### config.mk
export PLATFORM = ihp-sg13g2
export DESIGN_NAME = search_dispatch
export DESIGN_NICKNAME = d
export VERILOG_FILES = /design/src/rtl/search_pkg.sv /design/src/rtl/search_lane.sv /design/src/rtl/search_dispatch.sv
export SDC_FILE = /design/constraint.sdc
export NUM_CORES = 1
export LEC_CHECK = 0
export ABC_AREA = 1
export BUFFER_PORTS_ARGS = -buffer_cell sg13g2_buf_2
export CAP_MARGIN = 15
export CORE_MARGIN = 25
export CORE_UTILIZATION = 60
export DETAILED_ROUTE_END_ITERATION = 7
export PLACE_DENSITY = 0.95
export SKIP_LAST_GASP = 1
export SLEW_MARGIN = 0
export SYNTH_ARGS = -nofsm -noshare
export SYNTH_HDL_FRONTEND = slang
export SYNTH_SLANG_ARGS = --single-unit
export TNS_END_PERCENT = 5
### constraint.sdc
create_clock -name wb_clk_i -period 6.7 [get_ports wb_clk_i]
set_clock_uncertainty 0.15 [all_clocks]
set_input_delay 0.335 -clock wb_clk_i [delete_from_list [all_inputs] [get_ports wb_clk_i]]
set_output_delay 0.335 -clock wb_clk_i [all_outputs]
set_load 0.01 [all_outputs]
### src/rtl/search_pkg.sv
// Shared parameter defaults and FSM encoding for the two-core search dispatcher.
package search_pkg;

  localparam int unsigned SEQ_WIDTH_DEF = 8;
  localparam int unsigned E_WIDTH_DEF   = 16;

  typedef enum logic [1:0] {
    ST_IDLE  = 2'd0,
    ST_RUN   = 2'd1,
    ST_DRAIN = 2'd2,
    ST_DONE  = 2'd3
  } state_e;

endpackage

### src/rtl/search_lane.sv
// One core's issue slot: holds an offered sequence until taken, then tracks the
// outstanding result and remembers which sequence it belongs to.
module search_lane
  import search_pkg::*;
#(
  parameter int unsigned SEQ_WIDTH = SEQ_WIDTH_DEF
) (
  input  logic                 clk_i,
  input  logic                 rst_i,
  input  logic                 issue_i,
  input  logic [SEQ_WIDTH-1:0] issue_seq_i,
  input  logic                 flush_i,
  input  logic                 idle_done_i,
  input  logic                 core_ready_i,
  input  logic                 res_valid_i,
  output logic [SEQ_WIDTH-1:0] seq_o,
  output logic                 valid_o,
  output logic                 ready_o,
  output logic                 pend_o,
  output logic                 free_c_o,
  output logic                 xfer_c_o,
  output logic                 acc_c_o
);

  logic                 valid_q, valid_d;
  logic                 pending_q, pending_d;
  logic                 ready_q, ready_d;
  logic [SEQ_WIDTH-1:0] seq_q, seq_d;

  assign free_c_o = ~valid_q & ~pending_q;
  assign xfer_c_o = valid_q & core_ready_i;
  assign acc_c_o  = res_valid_i & ready_q & pending_q;

  always_comb begin
    valid_d   = valid_q;
    pending_d = pending_q;
    seq_d     = seq_q;
    if (xfer_c_o) begin
      valid_d   = 1'b0;
      pending_d = 1'b1;
    end
    if (acc_c_o) pending_d = 1'b0;
    if (issue_i) begin
      valid_d = 1'b1;
      seq_d   = issue_seq_i;
    end
    if (flush_i) begin
      valid_d   = 1'b0;
      pending_d = 1'b0;
    end
    // Outside a sweep the lane swallows any stale result.
    ready_d = pending_d | idle_done_i;
  end

  always_ff @(posedge clk_i or posedge rst_i) begin
    if (rst_i) begin
      valid_q   <= 1'b0;
      pending_q <= 1'b0;
      ready_q   <= 1'b0;
      seq_q     <= '0;
    end else begin
      valid_q   <= valid_d;
      pending_q <= pending_d;
      ready_q   <= ready_d;
      seq_q     <= seq_d;
    end
  end

  assign seq_o   = seq_q;
  assign valid_o = valid_q;
  assign ready_o = ready_q;
  assign pend_o  = pending_q;

endmodule

### src/rtl/search_dispatch.sv
// Sweeps a sequence range across two compute cores and keeps the lowest-energy
// result together with the sequence that produced it.
module search_dispatch
  import search_pkg::*;
#(
  parameter int unsigned SEQ_WIDTH = SEQ_WIDTH_DEF,
  parameter int unsigned E_WIDTH   = E_WIDTH_DEF
) (
  input  logic                 wb_clk_i,
  input  logic                 wb_rst_i,
  input  logic                 i_start,
  input  logic                 i_abort,
  input  logic [SEQ_WIDTH-1:0] i_first,
  input  logic [SEQ_WIDTH-1:0] i_last,
  output logic [SEQ_WIDTH-1:0] o_s00_seq,
  output logic                 o_s00_valid,
  input  logic                 i_s00_ready,
  input  logic [E_WIDTH-1:0]   i_s00_e,
  input  logic                 i_s00_valid,
  output logic                 o_s00_ready,
  output logic [SEQ_WIDTH-1:0] o_s01_seq,
  output logic                 o_s01_valid,
  input  logic                 i_s01_ready,
  input  logic [E_WIDTH-1:0]   i_s01_e,
  input  logic                 i_s01_valid,
  output logic                 o_s01_ready,
  output logic                 o_busy,
  output logic                 o_done,
  output logic [E_WIDTH-1:0]   o_best_e,
  output logic [SEQ_WIDTH-1:0] o_best_seq,
  output logic                 o_best_valid
);

  localparam int unsigned CW = SEQ_WIDTH + 1;

  state_e               state_q, state_d;
  logic [SEQ_WIDTH-1:0] next_q;
  logic [CW-1:0]        issue_left_q, xfer_left_q;
  logic                 rr_q, busy_q, done_q, best_valid_q;
  logic [E_WIDTH-1:0]   best_e_q;
  logic [SEQ_WIDTH-1:0] best_seq_q;

  logic                 free0, free1, xfer0, xfer1, acc0, acc1, pend0, pend1;
  logic                 start_acc, abort_acc, can_issue, issue0, issue1;
  logic                 idle_done_c, pick1, best_upd;
  logic [SEQ_WIDTH-1:0] span_c, cand_seq;
  logic [E_WIDTH-1:0]   cand_e;
  logic [CW-1:0]        n_xfer_c;

  always_comb begin
    start_acc = i_start & ~i_abort & ((state_q == ST_IDLE) | (state_q == ST_DONE));
    abort_acc = i_abort & ((state_q == ST_RUN) | (state_q == ST_DRAIN));
    span_c    = i_last - i_first;
    n_xfer_c  = CW'(xfer0) + CW'(xfer1);
    can_issue = (state_q == ST_RUN) & (issue_left_q != '0) & ~abort_acc;
    // Round-robin only matters when both cores are free.
    issue0    = can_issue & free0 & (~free1 | ~rr_q);
    issue1    = can_issue & free1 & (~free0 | rr_q);

    state_d = state_q;
    case (state_q)
      ST_IDLE, ST_DONE: if (start_acc) state_d = ST_RUN;
      ST_RUN: begin
        if (abort_acc) state_d = ST_IDLE;
        else if ((n_xfer_c != '0) && (xfer_left_q == n_xfer_c)) state_d = ST_DRAIN;
      end
      ST_DRAIN: begin
        if (abort_acc) state_d = ST_IDLE;
        else if (~pend0 & ~pend1) state_d = ST_DONE;
      end
      default: state_d = ST_IDLE;
    endcase
    idle_done_c = (state_d == ST_IDLE) | (state_d == ST_DONE);

    // Same-cycle results: core 0 wins ties, then the candidate must strictly beat best.
    pick1    = acc1 & (~acc0 | (i_s01_e < i_s00_e));
    cand_e   = pick1 ? i_s01_e : i_s00_e;
    cand_seq = pick1 ? o_s01_seq : o_s00_seq;
    best_upd = (acc0 | acc1) & ~abort_acc & (~best_valid_q | (cand_e < best_e_q));
  end

  always_ff @(posedge wb_clk_i or posedge wb_rst_i) begin
    if (wb_rst_i) begin
      state_q      <= ST_IDLE;
      next_q       <= '0;
      issue_left_q <= '0;
      xfer_left_q  <= '0;
      rr_q         <= 1'b0;
      busy_q       <= 1'b0;
      done_q       <= 1'b0;
      best_valid_q <= 1'b0;
      best_e_q     <= '0;
      best_seq_q   <= '0;
    end else begin
      state_q <= state_d;
      busy_q  <= (state_d == ST_RUN) | (state_d == ST_DRAIN);
      done_q  <= (state_d == ST_DONE);
      if (start_acc) begin
        next_q       <= i_first;
        issue_left_q <= {1'b0, span_c} + CW'(1);
        xfer_left_q  <= {1'b0, span_c} + CW'(1);
        rr_q         <= 1'b0;
        best_valid_q <= 1'b0;
        best_e_q     <= '0;
        best_seq_q   <= '0;
      end else begin
        if (issue0 | issue1) begin
          next_q       <= next_q + SEQ_WIDTH'(1);
          issue_left_q <= issue_left_q - CW'(1);
          rr_q         <= ~rr_q;
        end
        xfer_left_q <= xfer_left_q - n_xfer_c;
        if (best_upd) begin
          best_valid_q <= 1'b1;
          best_e_q     <= cand_e;
          best_seq_q   <= cand_seq;
        end
      end
    end
  end

  search_lane #(.SEQ_WIDTH(SEQ_WIDTH)) u_lane0 (
    .clk_i(wb_clk_i), .rst_i(wb_rst_i), .issue_i(issue0), .issue_seq_i(next_q),
    .flush_i(abort_acc), .idle_done_i(idle_done_c), .core_ready_i(i_s00_ready),
    .res_valid_i(i_s00_valid), .seq_o(o_s00_seq), .valid_o(o_s00_valid),
    .ready_o(o_s00_ready), .pend_o(pend0), .free_c_o(free0), .xfer_c_o(xfer0),
    .acc_c_o(acc0)
  );

  search_lane #(.SEQ_WIDTH(SEQ_WIDTH)) u_lane1 (
    .clk_i(wb_clk_i), .rst_i(wb_rst_i), .issue_i(issue1), .issue_seq_i(next_q),
    .flush_i(abort_acc), .idle_done_i(idle_done_c), .core_ready_i(i_s01_ready),
    .res_valid_i(i_s01_valid), .seq_o(o_s01_seq), .valid_o(o_s01_valid),
    .ready_o(o_s01_ready), .pend_o(pend1), .free_c_o(free1), .xfer_c_o(xfer1),
    .acc_c_o(acc1)
  );

  assign o_busy       = busy_q;
  assign o_done       = done_q;
  assign o_best_e     = best_e_q;
  assign o_best_seq   = best_seq_q;
  assign o_best_valid = best_valid_q;

endmodule

==> results of run 1 <==
-- cells by family (layout without fill, tap and decap cells) --
kind of cell / Yosys count / count (layout) / synth area share (%)
and+or+nand+nor: 312 / 312 / 29.2
buffers and inverters: 149 / 291 / 10.9
AOI/OAI and AO/OA: 129 / 129 / 13.8
DFF: 78 / 78 / 42.0
xor gates and xnor gates: 22 / 22 / 3.51
muxes: 3 / 3 / 0.598
-- per-stage QoR --
stage / cell area [µm²] / power (mW) / util, % / setup slack [ns]
after detailed placement: 10100 / 1.64 / 68.0 / 3.52
after CTS: 10500 / 1.94 / 70.7 / 3.84
after global routing: 10500 / 2.06 / 70.7 / 3.55
after floorplan: 9100 / 1.41 / - / 4.34
final: 10500 / 1.94 / 70.7 / 3.80
after global placement: 10100 / 1.59 / 68.0 / 3.79
-- flip-flops by register name (all words and copies together) (netlist names), 2 cells and up --
register / cells
o_best_seq: 8
xfer_left_q: 9
state_q: 2
o_best_e: 16
u_lane0.seq_o: 8
issue_left_q: 9
u_lane1.seq_o: 8
next_q: 8
-- layout make-up --
class                   instances  area, µm²  area share (%)
clock buffers                  17        392            3.74
inverters                     123        688            6.57
multi-input cells             466       4290            41.0
repair buffers                149       1270            12.1
clock inverters                 2       10.9           0.104
flip-flops and latches         78       3820            36.5
-- critical path, delay by kind of cell --
| family | cells | cell delay, ns |
|---|---|---|
| simple gates | 18 | 1.53 |
| compound gates | 2 | 0.21 |
| buf+inv | 7 | 0.88 |
-- worst paths after layout --
check	cells after the start	start	slack (ns)	to
min	2	wb_rst_i	0.1	u_lane0.ready_o
max in group asynchronous	6	wb_rst_i	5.29	next_q[2]
min reg2reg	2	next_q[3]	0.15	u_lane1.seq_o[3]
max reg2reg	20	u_lane0.pend_o	3.91	o_best_seq[7]
max	27	i_s01_e[11]	3.80	o_best_seq[7]
min in group wb_clk_i	3	i_first[0]	0.10	next_q[0]
-- per-layer routing --
layer / track usage (%) / wire, µm / up-vias / part of all wire (%)
Metal5: 0 / 0 / - / 0
Metal4: 0.307 / 1110 / 0 / 5.6
Metal3: 12.7 / 8050 / 220 / 41
Metal2: 23.4 / 10600 / 2320 / 54
Metal1: - / - / 2586 / -
-- layout by cell type (no fill, tap or decap), drive strengths merged, types with 10 or more instances in the layout --
cell type | netlist | layout
nand3 | 45 | 45
xnor2 | 17 | 17
buf | 26 | 166
dfrbpq | 78 | 78
inv | 123 | 125
nand4 | 25 | 25
a21oi | 37 | 37
a21o | 10 | 10
a22oi | 20 | 20
nand2 | 140 | 140
nor2b | 11 | 11
nor2 | 70 | 70
o21ai | 60 | 60
-- power groups by stage --
stage / clock network, mW / registers, mW / logic (mW)
6_report: 0.298 / 0.998 / 0.644
5_1_grt: 0.322 / 1.01 / 0.719
4_1_cts: 0.301 / 0.997 / 0.643
3_5_place_dp: 0 / 1.00 / 0.634
3_3_place_gp: 0 / 0.993 / 0.600
2_1_floorplan: 0 / 1.00 / 0.410
==> run_results.csv, run 1 <==
group,metric,value,unit
sta,slew_viol_final,0,
layout,fillers,687,
logic_synthesis,ys.flop_type,"dfrbpq_1",
logic_synthesis,synth_area,9100,µm²
critical_path,crit_top_cell,"nand2_2",
layout,instances_no_fill,835,
global_route,grt_max_degree,17,
sta,hold_viol_final,0,
routing,drc,0,
sta,clock.fmax,0.345,GHz
logic_synthesis,synth_top_cell_by_area,"dfrbpq_1",
logic_synthesis,synth_commonest_cells,"inv_1 (117), nand2_1 (114), dfrbpq_1 (78)",
critical_path,cp_max_fo,8,
sta,drv_fanout,1,
sta,holdWs,0.0986,ns
logic_synthesis,netlist-cell-type-count,33,
cts,tritoncts,"built",
outcome,status,"finished with violations",
pwr,pwr-share-clk,15.4,%
die,die_area,30000,µm²
pwr,power.density,185,nW/µm²
outcome,failed_checks,"max-fanout violations",
global_route,overflow,0,
logic_synthesis,yosys_warnings,1,
sta,finalCriticalPeriod,2.90,ns
pwr,p_comb_share,33.2,%
layout,area_growth,15.0,%
die,die_h,173,µm
die,initial_core_util,61.5,%
layout,drive_above_1_share,19.4,%
logic_synthesis,synth_most_common_cell,"inv_1",
die,core_area,14800,µm²
critical_path,cp_slowest_stage_delay,0.19,ns
placed_design,gp_congestion,0.564,
critical_path,cp.arrival,2.96,ns
logic_synthesis,yosysSeqAreaShare,42.0,%
run,drv_cap,0,
logic_synthesis,postSynthAreaPerCell,13.1,µm²
pwr,ir_drop,4800,µV
placed_design,dp_cells,816,
cts,cts.sinks,78,
cts,cts_buffers,17,
global_route,grt_pass1_wl,31400,µm
cts,path_clk_slew,0.03,ns
global_route,grt_pass1_vias,4898,
routing,drt_iter0_markers,421,
routing,vias,5126,
cts,cts-root-buf,"buf_4",
cts,htreeDepth,4,
placed_design,hpwlAfterDp,16200,µm
logic_synthesis,synth_top_area_share,42.0,%
critical_path,worst_path_max_delay_cell,"buf_1",
pwr,p_seq_share,51.4,%
routing,drt_wl_total,19800,µm
die,n_tap_cell,0,
die,die_x,173,µm
cts,cts_hold_buf,0,
placed_design,io_buffer_count,102,
critical_path,worstSetupStartpointType,"input port",
cts,cts_resized,0,
layout,antenna-diode-count,0,
die,num_io_pins,103,
sta,setup_violations,0,
pwr,p_int,1.35,mW
logic_synthesis,synth_area_leaders,"dfrbpq_1 (42%), nand2_1 (9.1%), inv_1 (7.0%)",
cts,clk_path_buf_depth,2,
pwr,p_sw,593,µW
pwr,p_leak,339,nW
pwr,p_sw_share,30.6,%
cts,clkLatencyLatePin,0.34,ns
logic_synthesis,syn_nets,749,
min_path,hold_path_class,"in -> async",
global_route,track_usage,8.79,%
logic_synthesis,ys_seq_elements,78,
critical_path,worst_setup_path_end_kind,"register",
cts,cts_setup_buffers,0,
critical_path,critPathKind,"in -> reg",
critical_path,critical_path_required,6.76,ns
routing,via_per_inst,6.14,
sta,finalSetupTns,0,ns
routing,wl_per_cell,23.7,µm
sta,rsz0062_at_grt,"false",
routing,firstDrtPassIters,5,
global_route,antenna_found_initial,0,
routing,ant_nets,0,
sta,min_period_over_period,43.3,%
sta,timing.slew.headroom,83.6,%
die,rows,32,
sta,tightestPinTransition,0.412,ns
layout,fin_nets,891,
logic_synthesis,postSynthCellCount,693,
Power figures use the tool's default switching activity.
==> inputs of run 2 (changes only) <==
--- a/config.mk
+++ b/config.mk
@@ -9,9 +9,9 @@
 export BUFFER_PORTS_ARGS = -buffer_cell sg13g2_buf_2
 export CAP_MARGIN = 15
 export CORE_MARGIN = 25
-export CORE_UTILIZATION = 60
+export CORE_UTILIZATION = 57
 export DETAILED_ROUTE_END_ITERATION = 7
-export PLACE_DENSITY = 0.95
+export PLACE_DENSITY = 0.91
 export SKIP_LAST_GASP = 1
 export SLEW_MARGIN = 0
 export SYNTH_ARGS = -nofsm -noshare
==> constraint.sdc (replaced) <==
create_clock -name wb_clk_i -period 2.9 [get_ports wb_clk_i]
set_clock_uncertainty 0.15 [all_clocks]
set_input_delay 0.145 -clock wb_clk_i [delete_from_list [all_inputs] [get_ports wb_clk_i]]
set_output_delay 0.145 -clock wb_clk_i [all_outputs]
set_load 0.01 [all_outputs]
==> run 2 against run 1 <==
Effect of this change:
- the run still ends with max-fanout violations unresolved
- routed wire length is 0.47% lower
- combinational power is 140% higher
- register-to-register slack worse by 3.5 ns
- first-iteration DRC count is 22% lower
- sequential power is 130% higher
- utilization is 1.7 points lower
- cell area is 3.3% higher
- critical path depth is 6 higher
- critical path type unchanged
==> run_results.csv, run 2 (synthesis results as in run 1) <==
group,metric,value,unit
outcome,status,"finished with violations",
outcome,failed_checks,"max-fanout violations",
sta,layout_setup_ws,0.219,ns
cts,clkLatencyLatePin,0.34,ns
run,drv_cap,0,
sta,drv_fanout,1,
sta,min_period_over_period,92.4,%
die,initial_core_util,58.0,%
die,die_x,176,µm
placed_design,dp_cells,817,
sta,finalCriticalPeriod,2.68,ns
global_route,grt_max_degree,17,
die,n_tap_cell,0,
pwr,p_leak,375,nW
sta,slew_viol_final,0,
layout,largest_register_ffs,16,
pwr,power.density,418,nW/µm²
routing,drc,0,
routing,drt_iter0_markers,329,
global_route,grt_pass1_wl,31000,µm
die,core_area,15700,µm²
min_path,hold_path_class,"in -> reg",
layout,antenna-diode-count,0,
layout,area_growth,18.9,%
global_route,grt_pass1_vias,4938,
critical_path,worstSetupStartpointType,"input port",
routing,ant_nets,0,
sta,tightestPinTransition,0.293,ns
critical_path,worst_setup_path_end_kind,"register",
pwr,ir_drop,12100,µV
critical_path,critical_path_required,2.96,ns
cts,htreeDepth,4,
min_path,hp-start,"i_s00_e[4]",
critical_path,reg2reg_slack,0.45,ns
critical_path,crit_top_cell,"nand2_2",
cts,cts-root-buf,"buf_4",
placed_design,post-place-ws,0.170,ns
cts,tritoncts,"built",
critical_path,ff2ff_path_depth,19,
routing,via_per_inst,5.95,
min_path,hold-path-cell-count,5,
critical_path,critPathKind,"in -> reg",
global_route,track_usage,8.52,%
layout,fin_nets,913,
critical_path,cp_max_fo,8,
routing,vias,5102,
layout,final_cell_mix,"inv_1 (119), nand2_1 (114), buf_2 (108), dfrbpq_1 (78), nor2_1 (65)",
sta,clock.fmax,0.373,GHz
sta,holdWs,0.0192,ns
die,num_io_pins,103,
cts,path_clk_slew,0.03,ns
sta,setup_violations,0,
global_route,antenna_found_initial,0,
layout,layout_commonest_cell,"inv_1",
critical_path,worst_path_max_delay_cell,"dlygate4sd3_1",
critical_path,r2r_start,"u_lane1.pend_o",
sta,timing.slew.headroom,88.3,%
cts,cts.sinks,78,
die,die_h,176,µm
global_route,overflow,0,
die,rows,33,
routing,firstDrtPassIters,4,
critical_path,cp.arrival,2.74,ns
placed_design,gp_congestion,0.563,
layout,instances_no_fill,857,
min_path,min_to,"o_best_e[4]",
sta,finalSetupTns,0,ns
die,die_area,31100,µm²
sta,hold_viol_final,0,
routing,drt_wl_total,19700,µm
critical_path,r2r_end,"o_best_e[7]",
critical_path,cp_slowest_stage_delay,0.34,ns
placed_design,hpwlAfterDp,16100,µm
cts,cts_buffers,17,
layout,fillers,753,
placed_design,io_buffer_count,102,
layout,post-route-util,69.0,%
cts,clk_path_buf_depth,2,
sta,rsz0062_at_grt,"false",
routing,wl_per_cell,22.9,µm
layout,drive_above_1_share,19.7,%
run 2: critical path, delay by kind of cell:
family	cells	cell delay, ns
AND/OR/NAND/NOR	24	1.39
buffers and inverters	7	0.94
AO/OA/AOI/OAI	2	0.25
run 2: layout make-up:
class / instances / area [µm²] / area share (%)
sequential: 78 / 3820 / 35.3
inverter: 123 / 688 / 6.35
timing repair buffer: 171 / 1620 / 14.9
multi-input combinational: 466 / 4290 / 39.7
clock buffer: 17 / 392 / 3.62
clock inverter: 2 / 10.9 / 0.101
run 2: how the worst max path moves through the flow:
stage | slack (ns) | startpoint | cells past startpoint | endpoint
6_report | 0.22 | i_s00_e[0] | 33 | o_best_e[7]
3_3_place_gp | 0.35 | i_s01_e[11] | 32 | o_best_e[2]
2_1_floorplan | 0.73 | i_s01_e[1] | 35 | o_best_e[1]
5_1_grt | 0.04 | i_s00_e[0] | 33 | o_best_e[7]
3_5_place_dp | 0.17 | i_s00_e[15] | 32 | o_best_e[0]
4_1_cts | 0.15 | i_s00_e[11] | 33 | o_best_e[0]
run 2: routing by layer:
layer | track usage [%] | wire [µm] | vias to the layer above
Metal1 | - | - | 2633
Metal2 | 22.4 | 10500 | 2295
Metal3 | 12.5 | 8150 | 172
Metal4 | 0.374 | 963 | 2
Metal5 | 0 | 18 | -
run 2: through the flow:
step / cell area [µm²] / total power [mW]
2_1_floorplan: 9100 / 3.26
3_3_place_gp: 10100 / 3.69
3_5_place_dp: 10100 / 3.78
4_1_cts: 10800 / 4.51
5_1_grt: 10800 / 4.78
6_report: 10800 / 4.52
run 2: repair_timing:
| item | CTS | global route |
|---|---|---|
| resized for setup | 0 | 6 |
| setup endpoints to repair | 0 | 16 |
| endpoints found under the hold margin | 18 | 0 |
| hold buffers | 18 | 0 |
| setup buffers | 0 | 3 |
run 2: where the power goes:
group / internal [mW] / switching [mW] / total [mW]
Sequential: 2.09 / 0.206 / 2.30
Combinational: 0.645 / 0.888 / 1.53
Clock: 0.418 / 0.271 / 0.689
